`config.mk`:
```
export PLATFORM = ihp-sg13g2
export DESIGN_NAME = fwd_arbiter
export DESIGN_NICKNAME = d
export VERILOG_FILES = /design/src/rtl/fwd_arbiter_pkg.sv /design/src/rtl/fwd_arb_fifo.sv /design/src/rtl/fwd_arbiter.sv
export SDC_FILE = /design/constraint.sdc
export NUM_CORES = 1
export LEC_CHECK = 0
export BUFFER_PORTS_ARGS = -buffer_cell sg13g2_buf_2
export CORE_AREA = 24 24 296 353
export DETAILED_ROUTE_END_ITERATION = 16
export DIE_AREA = 0 0 320 377
export PLACE_DENSITY = 0.69
export SLEW_MARGIN = 0
export SYNTH_ARGS = -nofsm -noshare
export SYNTH_HDL_FRONTEND = slang
export SYNTH_SLANG_ARGS = --single-unit
```
`constraint.sdc`:
```
create_clock -name clk -period 3.3 [get_ports clk]
set_input_delay 0.495 -clock clk [delete_from_list [all_inputs] [get_ports clk]]
set_output_delay 0.495 -clock clk [all_outputs]
set_load 0.01 [all_outputs]
```
`src/rtl/fwd_arbiter_pkg.sv`:
```
// Shared constants, FSM state encoding and keep-mask helper for the forwarding arbiter.
package fwd_arbiter_pkg;

  localparam int BYTES_PER_WORD = 8;

  typedef enum logic [1:0] {
    ST_IDLE   = 2'd0,
    ST_STREAM = 2'd1,
    ST_DRAIN  = 2'd2,
    ST_DONE   = 2'd3
  } state_t;

  // Byte-valid mask for the final word; rem is the number of bytes past the last full word.
  function automatic logic [7:0] tail_keep(input logic [2:0] rem);
    return (rem == 3'd0) ? 8'hFF : ~(8'hFF >> rem);
  endfunction

endpackage

```
`src/rtl/fwd_arb_fifo.sv`:
```
// Output FIFO: registered pointers and count, read data presented directly from the head entry.
module fwd_arb_fifo #(
  parameter int DEPTH = 4,
  parameter int WIDTH = 73
) (
  input  logic                           clk,
  input  logic                           rst,
  input  logic                           push,
  input  logic [WIDTH-1:0]               din,
  input  logic                           pop,
  output logic [WIDTH-1:0]               dout,
  output logic [$clog2(DEPTH+1)-1:0]     count,
  output logic                           full,
  output logic                           empty
);

  localparam int PW = (DEPTH > 1) ? $clog2(DEPTH) : 1;
  localparam int CW = $clog2(DEPTH + 1);

  logic [WIDTH-1:0] r_mem [DEPTH];
  logic [PW-1:0]    r_wr;
  logic [PW-1:0]    r_rd;
  logic [CW-1:0]    r_count;
  logic             w_push;
  logic             w_pop;

  assign w_push = push && !full;
  assign w_pop  = pop && !empty;

  always_ff @(posedge clk) begin
    if (w_push) r_mem[r_wr] <= din;
  end

  always_ff @(posedge clk or negedge rst) begin
    if (!rst) begin
      r_wr    <= '0;
      r_rd    <= '0;
      r_count <= '0;
    end else begin
      if (w_push) r_wr <= (r_wr == PW'(DEPTH - 1)) ? '0 : r_wr + 1'b1;
      if (w_pop)  r_rd <= (r_rd == PW'(DEPTH - 1)) ? '0 : r_rd + 1'b1;
      case ({w_push, w_pop})
        2'b10:   r_count <= r_count + 1'b1;
        2'b01:   r_count <= r_count - 1'b1;
        default: r_count <= r_count;
      endcase
    end
  end

  assign dout  = r_mem[r_rd];
  assign count = r_count;
  assign full  = (r_count == CW'(DEPTH));
  assign empty = (r_count == '0);

endmodule

```
`src/rtl/fwd_arbiter.sv`:
```
// Round-robin arbiter that reads one core's forwarding buffer and streams it out as a packet.
module fwd_arbiter
  import fwd_arbiter_pkg::*;
#(
  parameter int N_CORES    = 4,
  parameter int ADDR_WIDTH = 10,
  parameter int DATA_WIDTH = 64,
  parameter int PLEN_WIDTH = 13,
  parameter int BUF_LAT    = 2,
  parameter int FIFO_DEPTH = 4
) (
  input  logic                            clk,
  input  logic                            rst,
  input  logic [N_CORES-1:0]              fwd_req,
  input  logic [N_CORES*PLEN_WIDTH-1:0]   fwd_len,
  output logic [ADDR_WIDTH-1:0]           fwd_addr,
  output logic [N_CORES-1:0]              fwd_rd_en,
  input  logic [N_CORES*DATA_WIDTH-1:0]   fwd_rd_data,
  output logic [N_CORES-1:0]              fwd_done,
  output logic [63:0]                     m_tdata,
  output logic [7:0]                      m_tkeep,
  output logic                            m_tvalid,
  output logic                            m_tlast,
  input  logic                            m_tready,
  output logic                            busy,
  output logic [$clog2(N_CORES)-1:0]      grant_id
);

  localparam int GW = $clog2(N_CORES);
  localparam int WW = PLEN_WIDTH - 2;
  localparam int CW = $clog2(FIFO_DEPTH + 1);

  state_t                r_state;
  logic [GW-1:0]         r_rr;
  logic [GW-1:0]         r_grant;
  logic [WW-1:0]         r_words;
  logic [WW-1:0]         r_widx;
  logic [2:0]            r_rem;
  logic [N_CORES-1:0]    r_rd_en;
  logic [N_CORES-1:0]    r_done;
  logic [ADDR_WIDTH-1:0] r_addr;
  logic                  r_tag_last;
  logic [7:0]            r_tag_keep;
  logic                  r_pv    [1:BUF_LAT];
  logic                  r_plast [1:BUF_LAT];
  logic [7:0]            r_pkeep [1:BUF_LAT];
  logic [CW:0]           r_in_flight;

  logic                  w_any;
  logic [GW-1:0]         w_pick;
  logic [PLEN_WIDTH-1:0] w_len;
  logic [WW-1:0]         w_words;
  logic                  w_issue;
  logic                  w_is_last;
  logic                  w_capture;
  logic                  w_pop;
  logic [CW-1:0]         w_fifo_count;
  logic                  w_full;
  logic                  w_empty;
  logic [72:0]           w_din;
  logic [72:0]           w_dout;

  // Scan from the highest offset down so the closest requester at/after r_rr wins.
  always_comb begin
    w_any  = 1'b0;
    w_pick = '0;
    for (int k = N_CORES - 1; k >= 0; k--) begin
      if (fwd_req[(int'(r_rr) + k) % N_CORES]) begin
        w_any  = 1'b1;
        w_pick = GW'((int'(r_rr) + k) % N_CORES);
      end
    end
  end

  assign w_len     = fwd_len[w_pick*PLEN_WIDTH +: PLEN_WIDTH];
  assign w_words   = {1'b0, w_len[PLEN_WIDTH-1:3]} + WW'(|w_len[2:0]);
  assign w_pop     = !w_empty && m_tready;
  assign w_is_last = (r_widx == r_words - 1'b1);
  assign w_capture = r_pv[BUF_LAT];

  // Credit: queued plus outstanding words may never exceed the FIFO once this read lands.
  assign w_issue = (r_state == ST_STREAM) && (r_widx < r_words) && !w_full &&
                   ((int'(w_fifo_count) + int'(r_in_flight) - int'(w_pop)) < FIFO_DEPTH);

  assign w_din = {fwd_rd_data[r_grant*DATA_WIDTH +: 64], r_pkeep[BUF_LAT], r_plast[BUF_LAT]};

  always_ff @(posedge clk or negedge rst) begin
    if (!rst) begin
      r_state     <= ST_IDLE;
      r_rr        <= '0;
      r_grant     <= '0;
      r_words     <= '0;
      r_widx      <= '0;
      r_rem       <= '0;
      r_rd_en     <= '0;
      r_done      <= '0;
      r_addr      <= '0;
      r_tag_last  <= 1'b0;
      r_tag_keep  <= '0;
      r_in_flight <= '0;
      for (int k = 1; k <= BUF_LAT; k++) begin
        r_pv[k]    <= 1'b0;
        r_plast[k] <= 1'b0;
        r_pkeep[k] <= '0;
      end
    end else begin
      r_rd_en     <= '0;
      r_done      <= '0;
      r_in_flight <= r_in_flight + (CW+1)'(w_issue) - (CW+1)'(w_capture);
      r_pv[1]     <= |r_rd_en;
      r_plast[1]  <= r_tag_last;
      r_pkeep[1]  <= r_tag_keep;
      for (int k = 2; k <= BUF_LAT; k++) begin
        r_pv[k]    <= r_pv[k-1];
        r_plast[k] <= r_plast[k-1];
        r_pkeep[k] <= r_pkeep[k-1];
      end
      case (r_state)
        ST_IDLE: begin
          if (w_any) begin
            r_grant <= w_pick;
            r_words <= w_words;
            r_rem   <= w_len[2:0];
            r_widx  <= '0;
            if (w_len == '0) begin
              r_state <= ST_DONE;
              r_done  <= N_CORES'(1) << w_pick;
            end else begin
              r_state <= ST_STREAM;
            end
          end
        end
        ST_STREAM: begin
          if (w_issue) begin
            r_rd_en    <= N_CORES'(1) << r_grant;
            r_addr     <= ADDR_WIDTH'(r_widx);
            r_widx     <= r_widx + 1'b1;
            r_tag_last <= w_is_last;
            r_tag_keep <= w_is_last ? tail_keep(r_rem) : 8'hFF;
            if (w_is_last) r_state <= ST_DRAIN;
          end
        end
        ST_DRAIN: begin
          if (r_in_flight == '0 && w_empty) begin
            r_state <= ST_DONE;
            r_done  <= N_CORES'(1) << r_grant;
          end
        end
        ST_DONE: begin
          r_rr    <= (r_grant == GW'(N_CORES - 1)) ? '0 : r_grant + 1'b1;
          r_state <= ST_IDLE;
        end
        default: r_state <= ST_IDLE;
      endcase
    end
  end

  fwd_arb_fifo #(
    .DEPTH (FIFO_DEPTH),
    .WIDTH (73)
  ) u_fifo (
    .clk   (clk),
    .rst   (rst),
    .push  (w_capture),
    .din   (w_din),
    .pop   (w_pop),
    .dout  (w_dout),
    .count (w_fifo_count),
    .full  (w_full),
    .empty (w_empty)
  );

  assign m_tvalid  = !w_empty;
  assign m_tdata   = w_empty ? '0 : w_dout[72:9];
  assign m_tkeep   = w_empty ? '0 : w_dout[8:1];
  assign m_tlast   = w_empty ? 1'b0 : w_dout[0];
  assign fwd_addr  = r_addr;
  assign fwd_rd_en = r_rd_en;
  assign fwd_done  = r_done;
  assign busy      = (r_state != ST_IDLE);
  assign grant_id  = r_grant;

endmodule

```
==> results, run 1 <==
- The critical path contains buffers and inverters numbering 5 combined.
- At the worst endpoint, the required time is 2800 ps.
- The CTS buffer count is 57.
- Of the synthesized area, sequential elements account for 53.2%.
- Headroom to the max-slew limit came out at 69.9%.
- Entering global routing, the biggest net connects 9 pins.
- Summed over all layers, the global routing overflow is 0.
- The aggregate global-route resource usage is 7.57%.
- The critical path runs through a total of 7 cells.
- The number of violations of the max-capacitance limit is 0.
- The initial utilization of the core area, before any placement, comes to 39.7%.
- The post-synthesis cell type count is 38.
- For the finished layout, the period the worst path requires is 2520 ps.
- The transition time of the tightest slew-check pin is 754 ps.
- Power spread over the standard cell area amounts to 249 nW/um^2.
- The number of antenna violations at the first check in global routing is 0.
- In the final timing run, aggregate negative setup slack is 0 ps.
- Cells with a size suffix above 1 make up 22.5% of the layout.
- The family of cells with the greatest summed delay on the critical path is buffers and inverters.
- Setup violations remaining at the end of the flow were counted as 0.
- By instance count, the cell type seen most on the critical path is sg13g2_buf_1.
- The average via count per standard cell is 5.89.
- The placed cell area is 40700 um^2.
- The area of the mapped netlist is 35100 um^2.
- The tapcell count is 0.
- The final-report hold violation count is 0.
- The overall power after layout is roughly 11 mW.
- Counting every instance in the synthesized netlist gives 1392.
- The initialized floorplan defines 86 standard-cell rows.
- From synthesis to final layout, the design area changed by 23.5%.
- At the end of routability-driven placement, the weighted congestion stood at between 0.6 and 0.7.
- Dividing the final minimum period by the clock period gives around three quarters.
- The number of cells on the worst reg-to-reg path is 9.
- The sum of routed wire length over all layers is approximately 72 mm.
- The number of antenna diodes is 0.
- The last element of the critical path is m_tdata[43].
- The die is 377 um tall.
- The number of warning messages in the yosys log is 1.
- The H-tree was split into 3 levels.
- The clock root buffer is sg13g2_buf_16.
- The startpoint of the worst register-to-register path is r_rr[1].
- After clock tree synthesis, the clock-pin slew on the worst setup and hold paths is 30 ps.
- The HPWL after detailed placement is 57.7 mm.
- Summed over all nets, wire length on Metal4 after detailed routing comes to 506 um.
- After clock tree synthesis, the repair step resized 0 gates.
- Data on the critical path arrives at its endpoint at 2020 ps.
- The number of global-route vias before repair is 14.4k.
- The max-fanout violation count came to 0.
- The endpoint of the lowest-slack register-to-register path is r_words[10].
- Dividing the detail-routed wire length by the instance count gives 33.5 um.
- The critical path goes through buf_1 > nor3_1 > buf_1 > buf_1 > buf_1 > nor2b_1 > buf_2.
- From left edge to right edge, the die measures between 300 and 400 um.
- In this run the worst setup path begins at u_fifo.count[0].
- The worst-path cell with the longest stage delay is sg13g2_nor3_1.
- The maximum frequency from static timing analysis is a little under 400 MHz.
- The final worst clock skew is 6.75 ps.
- Once layout is done, the placed cells without fillers occupy 43300 um^2.
- The critical path launch point type is a register.
- The critical-path maximum fanout is 8.
- In the layout the commonest cells are 416 x sg13g2_buf_2, 381 x sg13g2_dfrbpq_1, 310 x sg13g2_mux2_1.
- The post-synthesis sequential element count is 381.
- The routed design uses 36.9 mm of Metal3 wire.
- The static leakage power is 3120 nW.
- The run finished with clean final reports.
- The number of sinks handled by clock tree synthesis is 381.
- The startpoint-to-endpoint class of the critical path is register to output pin.
- Setup repair after global routing left no endpoint under its margin.
- The peak per-stage delay on the critical path is 610 ps.
- The worst setup slack after placement is between 700 and 800 ps.
- VDD sags by at most about 4.2 mV.
- The final number of max-transition violations came to 0.
- The count of nets after finishing is 2471.
- The average instance in the mapped netlist occupies 25.2 um^2.
- The worst min-delay path class is register to register.
- Once routing completed, OpenROAD measured the worst setup slack at ~780 ps.
- STA classifies the critical path endpoint as an output pin.
- Buffers inserted to repair hold after CTS numbered 0.
- The region available for standard cell placement spans 88300 um^2.
- The post-route DRC violation count is 0.
- The Metal2 routed wirelength after detailed routing is 34.7 mm.
- The detailed router finished its first iteration with 452 violations.
- Detailed routing inserted a total of 12.7k vias.
- In this run the remaining antenna-violating nets after routing total 0.
- The hold slack is approximately 190 ps.
- The count of input and output buffers is 409.
- For this run, the share of the core covered by cells in the final layout is between 40% and 50%.
- Setup slack on the worst reg-to-reg path comes out at 1000 ps.
- Clock latency on the worst-skew pair, taken at its later pin, is between 200 and 300 ps.
- The total iterations of the first detailed-routing run is 4.
- The die footprint is 121000 um^2.
- The I/O pin count is 410.
- The longest clock path from root to sink contains 3 buffers.
- Once placement completed, the tool counted placed cells totaling 2097.
- TritonCTS built the clock tree.
- Excluding fillers, the count of instances in the completed layout stands at approximately 2.2k.
- The global-route wire length before repair is 107 mm.
- After clock tree synthesis, the setup repair step added 0 buffers.
- Leaving out fill and tap cells, the most frequent cell in the layout is sg13g2_buf_2.
## metal layers
layer,GRT usage [%],part of all wire (%),up-vias
Metal1,-,-,6789
Metal2,16.5,48,5792
Metal3,13.9,51,107
Metal4,0,0.70,0
Metal5,0,0,-
## cell usage after synthesis (all sizes together)
master	instances	area, um^2
a21o	7	88.9
a21oi	17	154
a221oi	3	43.5
a22oi	7	75.9
and2	9	81.6
and3	1	12.7
and4	4	58.1
buf	143	1300
dfrbpq	381	18700
inv	26	149
mux2	310	5620
mux4	150	5720
nand2	49	356
nand2b	17	154
nand3	19	172
nand3b	6	76.2
nand4	9	98.0
nor2	36	265
nor2b	86	784
nor3	18	171
nor4	13	174
o21ai	46	417
or2	5	45.4
or3	2	25.4
or4	1	14.5
tiehi	1	7.26
xnor2	21	305
xor2	5	72.6
## sequential cells by signal (all words and copies together), names as in the netlist, 4 cells and up
register / count
u_fifo.r_mem: 292
r_pkeep: 16
r_widx: 11
r_words: 11
fwd_addr: 10
r_tag_keep: 8
fwd_done: 4
fwd_rd_en: 4
r_in_flight: 4
## worst register-to-register path: cells and delay by family (launching register included)
kind / cells / stage delay, ps
AND/OR/NAND/NOR: 4 / 1130
flip-flops: 1 / 250
buffers and inverters: 2 / 330
multiplexers: 1 / 230
AO/OA/AOI/OAI: 2 / 220
## how the worst min path moves through the flow
stage / start / endpoint / slack (ps) / depth (start not counted)
final: r_pv[1] / w_capture / 190 / 0
after global routing: r_pkeep[13] / r_pkeep[5] / 190 / 0
after CTS: r_pkeep[9] / r_pkeep[1] / 180 / 0
after detailed placement: r_pkeep[11] / r_pkeep[3] / 180 / 0
after global placement: r_pkeep[11] / r_pkeep[3] / 180 / 0
after floorplan: r_pkeep[8] / r_pkeep[0] / 180 / 0
## layout make-up
type                    count  area, um^2
tie cells                 292        2120
repair buffers            557        4810
clock buffers              58        2610
flip-flops and latches    381       18700
multi-input cells         841       15000
inverters                  26         149
fillers                  4831       45000
## cell families (layout without fill, tap and decap cells)
logic type / Yosys count / count (layout) / synth area share, %
multiplexers: 460 / 460 / 32.3
flip-flops: 381 / 381 / 53.2
AND/OR/NAND/NOR: 275 / 275 / 7.09
buffers and inverters: 169 / 641 / 4.12
AO/OA/AOI/OAI: 80 / 80 / 2.22
XOR/XNOR: 26 / 26 / 1.08
other: 1 / 292 / 0.0207
## where the power goes
group / internal (mW) / switching [mW] / total, mW
clock: 2.53 / 1.32 / 3.85
combinational: 0.314 / 0.273 / 0.587
sequential: 6.29 / 0.0645 / 6.35
No activity file was read; power rests on OpenSTA's default activity.
==> run 2: changes to the inputs <==
- ABC_AREA: not set -> 1
- CORE_AREA: 24 24 296 353 -> 24 24 297 354
- DIE_AREA: 0 0 320 377 -> 0 0 321 378
- PLACE_DENSITY: 0.69 -> 0.72
- clock period: 3.3 -> 2.1 ns (I/O delays scaled with it)
==> results, run 2 <==
- Sequential cells were found to cover roughly 53% of the synthesized design area.
- By area, the combinational part of the netlist is dominated by compound AO/OA/AOI/OAI gates.
- STA classifies the critical path endpoint as a register.
- The first detailed-routing pass ran for 5 iterations.
- The H-tree generated during clock tree synthesis spans 3 levels.
- The I/O pin count is 410.
- The clock tree from TritonCTS is built.
- Dividing the detail-routed wire length by the instance count gives around 28 um.
- The register with the most flip-flops in the layout has 292 of them.
- The overall power after layout is 20.8 mW.
- The count of antenna-violating nets left after detailed routing is 0.
- The final layout contains 3457 nets.
- The routability congestion estimate is between 0.6 and 0.7.
- The worst hold path begins at r_pkeep[14].
- The transition time of the tightest slew-check pin is 302 ps.
- The placed wire-length estimate after detailed placement is 71.0 mm.
- Before CTS, the worst setup slack after placement is -175 ps.
- For this run, the number of Yosys warnings is 1.
- The worst min-delay path class is register to register.
- Combinational cells account for 24.4% of the total power.
- The maximum frequency from static timing analysis is 453 MHz.
- The area fraction in compound gates after synthesis is around 20%.
- Sorting the synthesized cells by how often they occur yields 381 x sg13g2_dfrbpq_1, 328 x sg13g2_o21ai_1, 297 x sg13g2_nand2_1.
- The total placed cells including tap cells is 3049.
- Of the total synthesized cell area, the portion taken by XOR and XNOR cells is under 10%.
- The static leakage power is 2990 nW.
- Measured in cells, the most critical reg-to-reg path has a length of 27.
- Buffers placed on the I/O ports in this run total approximately 410.
- The number of buffer and inverter stages on the critical path is 16.
- Among the stages of the critical path, the cell type that occurs most often is sg13g2_buf_1.
- The total global routing overflow is 0.
- The initial core utilization is 39.9%.
- Of the available clock period, the critical path in the final layout requires 105%.
- For this run, the total global-route usage over all layers was measured as 9.09%.
- The detailed router finished its first iteration with 885 violations.
- From left edge to right edge, the die measures 321 um.
- The height of the chip is 378 um.
- Dividing total power by cell area gives a power density of 459 nW/um^2.
- The register-to-register setup slack is -110 ps.
- After the flow finishes, the layout carries non-filler instances totaling 3141.
- The power dissipated by switching net loads is between 5 and 6 mW.
- After clock tree synthesis, the clock-pin slew on the worst setup and hold paths is about 20 ps.
- The cell area that synthesis handed to floorplanning was between 30000 and 40000 um^2.
- The peak per-stage delay on the critical path is 190 ps.
- In this run the clock root is driven by a sg13g2_buf_16.
- The startpoint identified for the worst register-to-register timing path is r_rr[0].
- The final number of max-transition violations is 0.
- Synthesis produced 2217 cells.
- The fraction of final layout cells with drive strength greater than 1 is around 18%.
- The critical path starts at r_rr[0].
- The checks that failed: setup timing.
- From synthesis to final layout, the design area changed by 28.1%.
- The number of global-route vias before repair was roughly 18k.
- The worst slew margin relative to its limit is just under 90%.
- Net switching is 26.2% of the power.
- The register with the most flip-flops is u_fifo.r_mem.
- The startpoint-to-endpoint class of the critical path is register to register.
- The post-route DRC violation count is 0.
- For the worst-skew pair, the clock arrives at the later sink with an insertion delay of 280 ps.
- The number of placement rows is 86.
- The critical path launch point type is a register.
- The area share of and/or/nand/nor cells after synthesis is 11.3%.
- The relative contribution of the clock network to total power is between 20% and 30%.
- The floorplan core area is ~90000 um^2.
- The maximum buffer depth of the clock tree is 3.
- The synthesized area per cell is 15.9 um^2.
- The final critical delay including setup and external delays is 2210 ps.
- The average via count per standard cell is about 5.8.
- The cell type with the highest aggregate area in the netlist is sg13g2_dfrbpq_1.
- The number of gates on the worst path with buffers counted is 27.
- The CTS buffer count is 57.
- The final-report hold violation count is 0.
- The largest registers in the layout are u_fifo.r_mem: 292 flops, r_pkeep: 16 flops.
- The number of antenna violations at the first check in global routing was 0.
- The sequential share of power is 46.3%.
- The slowest stage of the critical path belongs to the cell sg13g2_dfrbpq_2.
- The first global-routing pass estimated 131 mm of wire.
- On the critical path the largest part of the delay comes from buffers and inverters.
- The portion of synthesized area spent on multiplexers is 6.72%.
- The critical path ends at fwd_done[3].
- For this floorplan the total number of well-tap instances is 0.
- IR analysis of the VDD net gives a maximum drop of 12.3 mV.
- The max-fanout violation count is 0.
- The predominant post-synthesis flop cell is sg13g2_dfrbpq_1.
- Data arrives at the worst endpoint at ~2300 ps.
- Wires add up to 87.5 mm.
- The filler cell count in the final layout is 4984.
- Across the run, the number of max-cap violations was 0.
- The synthesized design contains 381 register bits.
- In the post-route analysis, the smallest setup slack over all paths is -106 ps.
- The share of the core filled with cells in the final layout is 51.1%.
- The endpoint of the lowest-slack register-to-register path is fwd_done[3].
- The most frequent standard cell in the layout excluding fill and tap cells is sg13g2_buf_2.
- The setup-violating endpoint count in the final report is 8.
- The cell with the most instances after synthesis is sg13g2_dfrbpq_1.
- Setup repair after global routing could not meet its margin everywhere.
- The flow ran to the end, but the final reports show violations.
- Entering global routing, the biggest net connects 9 pins.
- The critical-path maximum fanout is 7.
- Counting distinct cell types in the post-synthesis netlist gives 35.
- The internal portion of the total power is 15.3 mW.
- The number of antenna diodes is 0.
- Sorting the synthesized cells by area gives the leading types as sg13g2_dfrbpq_1 53%, sg13g2_o21ai_1 8.4%, sg13g2_a21oi_1 6.9%, sg13g2_mux2_1 6.7%, sg13g2_nand2_1 6.1%.
- The final worst clock skew is 8.32 ps.
- The area share of the largest cell type after synthesis is a little over half.
- Summing over every cut layer, the via total after detailed routing is 18.2k.
- For the worst setup path, the data required time is ~2200 ps.
- The die footprint is 121000 um^2.
- The number of sinks handled by clock tree synthesis is 381.
- In the layout the commonest cells are 450 x sg13g2_buf_2, 379 x sg13g2_dfrbpq_1, 328 x sg13g2_o21ai_1.
run 2: changes by cell type in the layout (fill, tap and decap cells not counted), sizes merged, moves of 15 or more:
cell,delta
o21ai,+282
nand2,+257
a21oi,+252
inv,+203
buf,+199
mux2,-179
mux4,-150
a22oi,+138
nor2b,-75
nor2,+73
nor3,+15
run 2: cell type report:
class	count	area, um^2	area share, %
sequential	381	18700	41.2
multi-input combinational	1425	14100	31.1
timing repair buffer	756	6550	14.5
clock buffer	58	2610	5.76
tie	292	2120	4.68
inverter	229	1270	2.80
run 2: cells by family (layout without fill, tap and decap cells):
kind of cell,count (synthesis),after routing
compound gates,755,755
simple gates,510,510
buf+inv,410,1043
flops,381,381
mux,131,131
xor+xnor,29,29
other cells,1,292
run 2: per-stage QoR:
stage | TNS [ps] | cell area [um^2] | hold slack (ps)
5_1_grt | -2720 | 45300 | 185
6_report | -507 | 45300 | 190
2_1_floorplan | 0 | 37500 | 184
4_1_cts | 0 | 45100 | 185
3_3_place_gp | -178 | 42200 | 185
3_5_place_dp | -1210 | 42200 | 184
run 2: worst min path at each step:
stage / cells past startpoint / end
after CTS: 1 / fwd_addr[4]
final: 0 / r_pkeep[6]
after global placement: 0 / r_pkeep[3]
after floorplan: 0 / r_pkeep[0]
after global routing: 1 / fwd_addr[4]
after detailed placement: 0 / r_pkeep[2]
run 2: per-layer routing:
metal / routed length [um] / track usage [%]
Metal3: 40900 / 15.1
Metal2: 43200 / 21.4
Metal4: 3260 / 0.456
Metal5: 74 / 0
run 2: power groups by stage:
stage	sequential [mW]	clock [mW]	combinational (mW)
CTS	9.62	6.15	5.07
finish	9.63	6.10	5.07
global route	9.64	6.39	5.61
floorplan	9.64	0	2.58
global placement	9.69	0	4.92
detailed placement	9.70	0	5.01
run 2: timing repair:
item / CTS / global route
endpoints found under the setup margin: 30 / 94
resized for setup: 15 / 29
setup buffers: 28 / 17
hold buffers: 0 / 0
endpoints found under the hold margin: 0 / 0
pin swaps: 16 / 21
==> run 3: changes to the inputs <==
- PLACE_DENSITY: 0.72 -> 0.69
- clock period: 2.1 -> 2.4 ns (I/O delays scaled with it)
==> results, run 3 (synthesis results as in run 2) <==
- After floorplanning, the core was divided into 86 placement rows.
- From bottom edge to top edge, the die measures 378 um.
- The tool flagged a number of max-cap violations equal to 0.
- The most frequent standard cell in the layout excluding fill and tap cells is sg13g2_buf_2.
- Global routing used under 10% of the available tracks across all layers.
- The count of buffers added on input and output ports is 409.
- Summed over all nets, the half-perimeter wirelength after detailed placement is 69.2 mm.
- In this design, the largest share of critical-path delay is due to simple AND/OR/NAND/NOR gates.
- The I/O pin count is a little over 400.
- The largest registers in the layout are u_fifo.r_mem: 292 flops, r_pkeep: 16 flops.
- The critical path goes through buf_8 > xor2_1 > nand2_2 > nand2_2 > nand2_2 > nand3_1 > nand2_2 > nor2_2 > nand2_1 > nand2_1 > nor2_1 > nand3_1 > nand3_1 > nor3_2 > nand3_1 > nor3_2 > nand3_1 > nand3_1 > nand2_2.
- STA classifies the critical path endpoint as a register.
- For hold timing, the worst endpoint is r_pkeep[2].
- The analysis attributes to cell leakage a power of 3010 nW.
- In this run the most critical hold path is launched from r_pkeep[10].
- The average via count per standard cell is 5.77.
- The highest ir drop seen on vdd is ~8.6 mV.
- The arrival time of the worst setup path is between 2000 and 2500 ps.
- In this design, the stage delay of the slowest critical-path cell is 200 ps.
- The clock drives 381 sinks.
- The non-filler instance count after layout is 3079.
- The startpoint identified for the worst register-to-register timing path is r_rr[0].
- Clock latency on the worst-skew pair, taken at its later pin, is 280 ps.
- The area growth from synthesis to layout is 26.3%.
- Measured in cells, the most critical reg-to-reg path has a length of 19.
- For this run the aggregate overflow at the end of global routing stands at 0.
- The pre-antenna-repair detailed-routing pass consisted of 5 iterations.
- The global-route wire length before repair is 129 mm.
- The critical path launch point type is a register.
- The data required time of the worst path is between 2000 and 3000 ps.
- The max-fanout violation count is 0.
- Summed over all failing endpoints, the final setup total negative slack is 0 ps.
- At the pin with the least slew margin, the transition time is 395 ps.
- The register-to-register setup slack is 180 ps.
- The final worst clock skew is between 6 and 7 ps.
- The worst hold path cell count is 0.
- The clock tree from TritonCTS is built.
- The floorplan step defined a core boundary enclosing 88600 um^2.
- The final-report hold violation count is 0.
- The number of global-route vias before repair is 18.2k.
- The part of the cycle the worst path needs is 92.6%.
- The initial utilization of the core area, before any placement, comes to 39.9%.
- On the critical path, the stage with the largest delay is an instance of sg13g2_dfrbpq_2.
- Dividing total power by cell area gives a power density of between 400 and 500 nW/um^2.
- After clock tree synthesis, the clock-pin slew on the worst setup and hold paths is 30 ps.
- The number of buffer and inverter stages on the critical path is 1.
- The count of nets after finishing is 3395.
- The detailed router finished its first iteration with between 800 and 900 violations.
- Leaving out fill and tap cells, the most frequent cells in the layout are 444 x sg13g2_buf_2, 380 x sg13g2_dfrbpq_1, 328 x sg13g2_o21ai_1.
- The number of antenna violations at the first check in global routing is 0.
- The register with the most flip-flops in the layout has 292 of them.
- Setup violations remaining at the end of the flow were counted as 0.
- At the end of routability-driven placement, the weighted congestion stood at 0.633.
- For this run, the top clock speed supported by timing is 450 MHz.
- The tightest min-delay check is of the register to register type.
- By instance count, the cell type seen most on the critical path is sg13g2_nand3_1.
- CTS placed an instance of sg13g2_buf_16 at the clock tree root.
- The final number of max-transition violations came to 0.
- The routed via count is between 15k and 20k.
- The final critical delay including setup and external delays is 2220 ps.
- From left edge to right edge, the die measures 321 um.
- Measured against its own limit, the worst slew margin works out to 84.2%.
- The count of nets left with antenna violations once routing finished came out at 0.
- The hold slack is 191 ps.
- The CTS buffer count is 57.
- The total placed cells including tap cells is roughly 3.0k.
- Of all nets on the critical path, the largest fanout is 8.
- The flow ran to the end, and the final reports show no timing, DRC or antenna violations.
- In this run the critical register-to-register path is captured at r_words[9].
- The die footprint is 121000 um^2.
- The repair_antennas step left the layout with diodes totalling 0.
- The clock passes through at most 3 buffers.
- The depth of the CTS H-tree is 3.
- Across the placement rows, the number of tap cells is 0.
- The critical path in this run is classified as register to register.
- The routed length per placed instance is 27.8 um.
- The fraction of final layout cells with drive strength greater than 1 is 17.8%.
- The sum of routed wire length over all layers is approximately 86 mm.
- The largest net degree at the start of global routing is 9.
- u_fifo.r_mem holds more flip-flops than any other register.
- The post-route DRC violation count is 0.
run 3: cell types whose count changed in the layout (fill, tap and decap cells not counted), moves of 4 or more:
cell | previous run | this run
sg13g2_buf_2 | 450 | 444
sg13g2_nor2_1 | 93 | 98
sg13g2_buf_8 | 13 | 8
sg13g2_nor3_1 | 25 | 29
sg13g2_nor3_2 | 8 | 4
sg13g2_inv_1 | 223 | 227
sg13g2_buf_1 | 287 | 239
sg13g2_nor2_2 | 16 | 11
sg13g2_inv_2 | 5 | 1
run 3: repair_timing:
action                     4_1_cts  5_1_grt
setup buffers                    0       23
hold buffers                     0        0
hold endpoints to repair         0        0
setup endpoints to repair        1       10
gates resized for setup          1       16
pin swaps                        0       17
run 3: per-layer routing:
| metal | vias to the layer above | track usage [%] | wire, um |
|---|---|---|---|
| Metal3 | 361 | 14.9 | 39700 |
| Metal4 | 0 | 0.111 | 2210 |
| Metal1 | 9257 | - | - |
| Metal5 | - | 0 | 0 |
| Metal2 | 8159 | 21.5 | 43700 |
run 3: worst reg2reg max path, stage delays in order, from the launching register on:
cell	delay (ps)
sg13g2_dfrbpq_2	200
sg13g2_buf_8	90
sg13g2_xor2_1	170
sg13g2_nand2_2	100
sg13g2_nand2_2	40
sg13g2_nand2_2	70
sg13g2_nand3_1	60
sg13g2_nand2_2	110
sg13g2_nor2_2	150
sg13g2_nand2_1	80
sg13g2_nand2_1	50
sg13g2_nor2_1	50
sg13g2_nand3_1	80
sg13g2_nand3_1	140
sg13g2_nor3_2	150
sg13g2_nand3_1	140
sg13g2_nor3_2	160
sg13g2_nand3_1	140
sg13g2_nand3_1	80
sg13g2_nand2_2	50
run 3: how the worst max path moves through the flow:
stage                    start  depth (start not counted)    endpoint
finish                 r_rr[0]                         19  r_words[9]
global route           r_rr[0]                         23  r_words[9]
CTS                    r_rr[0]                         19  r_state[1]
detailed placement  fwd_req[2]                         21  r_words[9]
global placement    fwd_req[2]                         21  r_words[9]
floorplan           fwd_req[0]                         22  r_words[9]
run 3: cell type report:
| cell class | instances | area, um^2 |
|---|---|---|
| Fill cell | 5077 | 44000 |
| Sequential cell | 381 | 18700 |
| Multi-Input combinational cell | 1425 | 14000 |
| Timing Repair Buffer | 694 | 5990 |
| Clock buffer | 58 | 2610 |
| Tie cell | 292 | 2120 |
| Inverter | 229 | 1250 |
run 3: where the power goes:
group / internal [mW] / total [mW] / switching, mW
combinational: 1.57 / 4.35 / 2.78
clock: 3.48 / 5.35 / 1.86
sequential: 8.36 / 8.43 / 0.0775
total: 13.4 / 18.1 / 4.72
run 3: stage by stage:
step / util, % / setup slack, ps / power, mW / cell area, um^2
6_report: 50.4 / 177 / 18.1 / 44600
5_1_grt: 50.4 / -52.2 / 18.9 / 44600
4_1_cts: 50.1 / 72.6 / 18.2 / 44400
3_5_place_dp: 47.2 / -62.7 / 12.8 / 41800
3_3_place_gp: 47.2 / 85.4 / 12.8 / 41800
2_1_floorplan: - / 308 / 10.7 / 37500
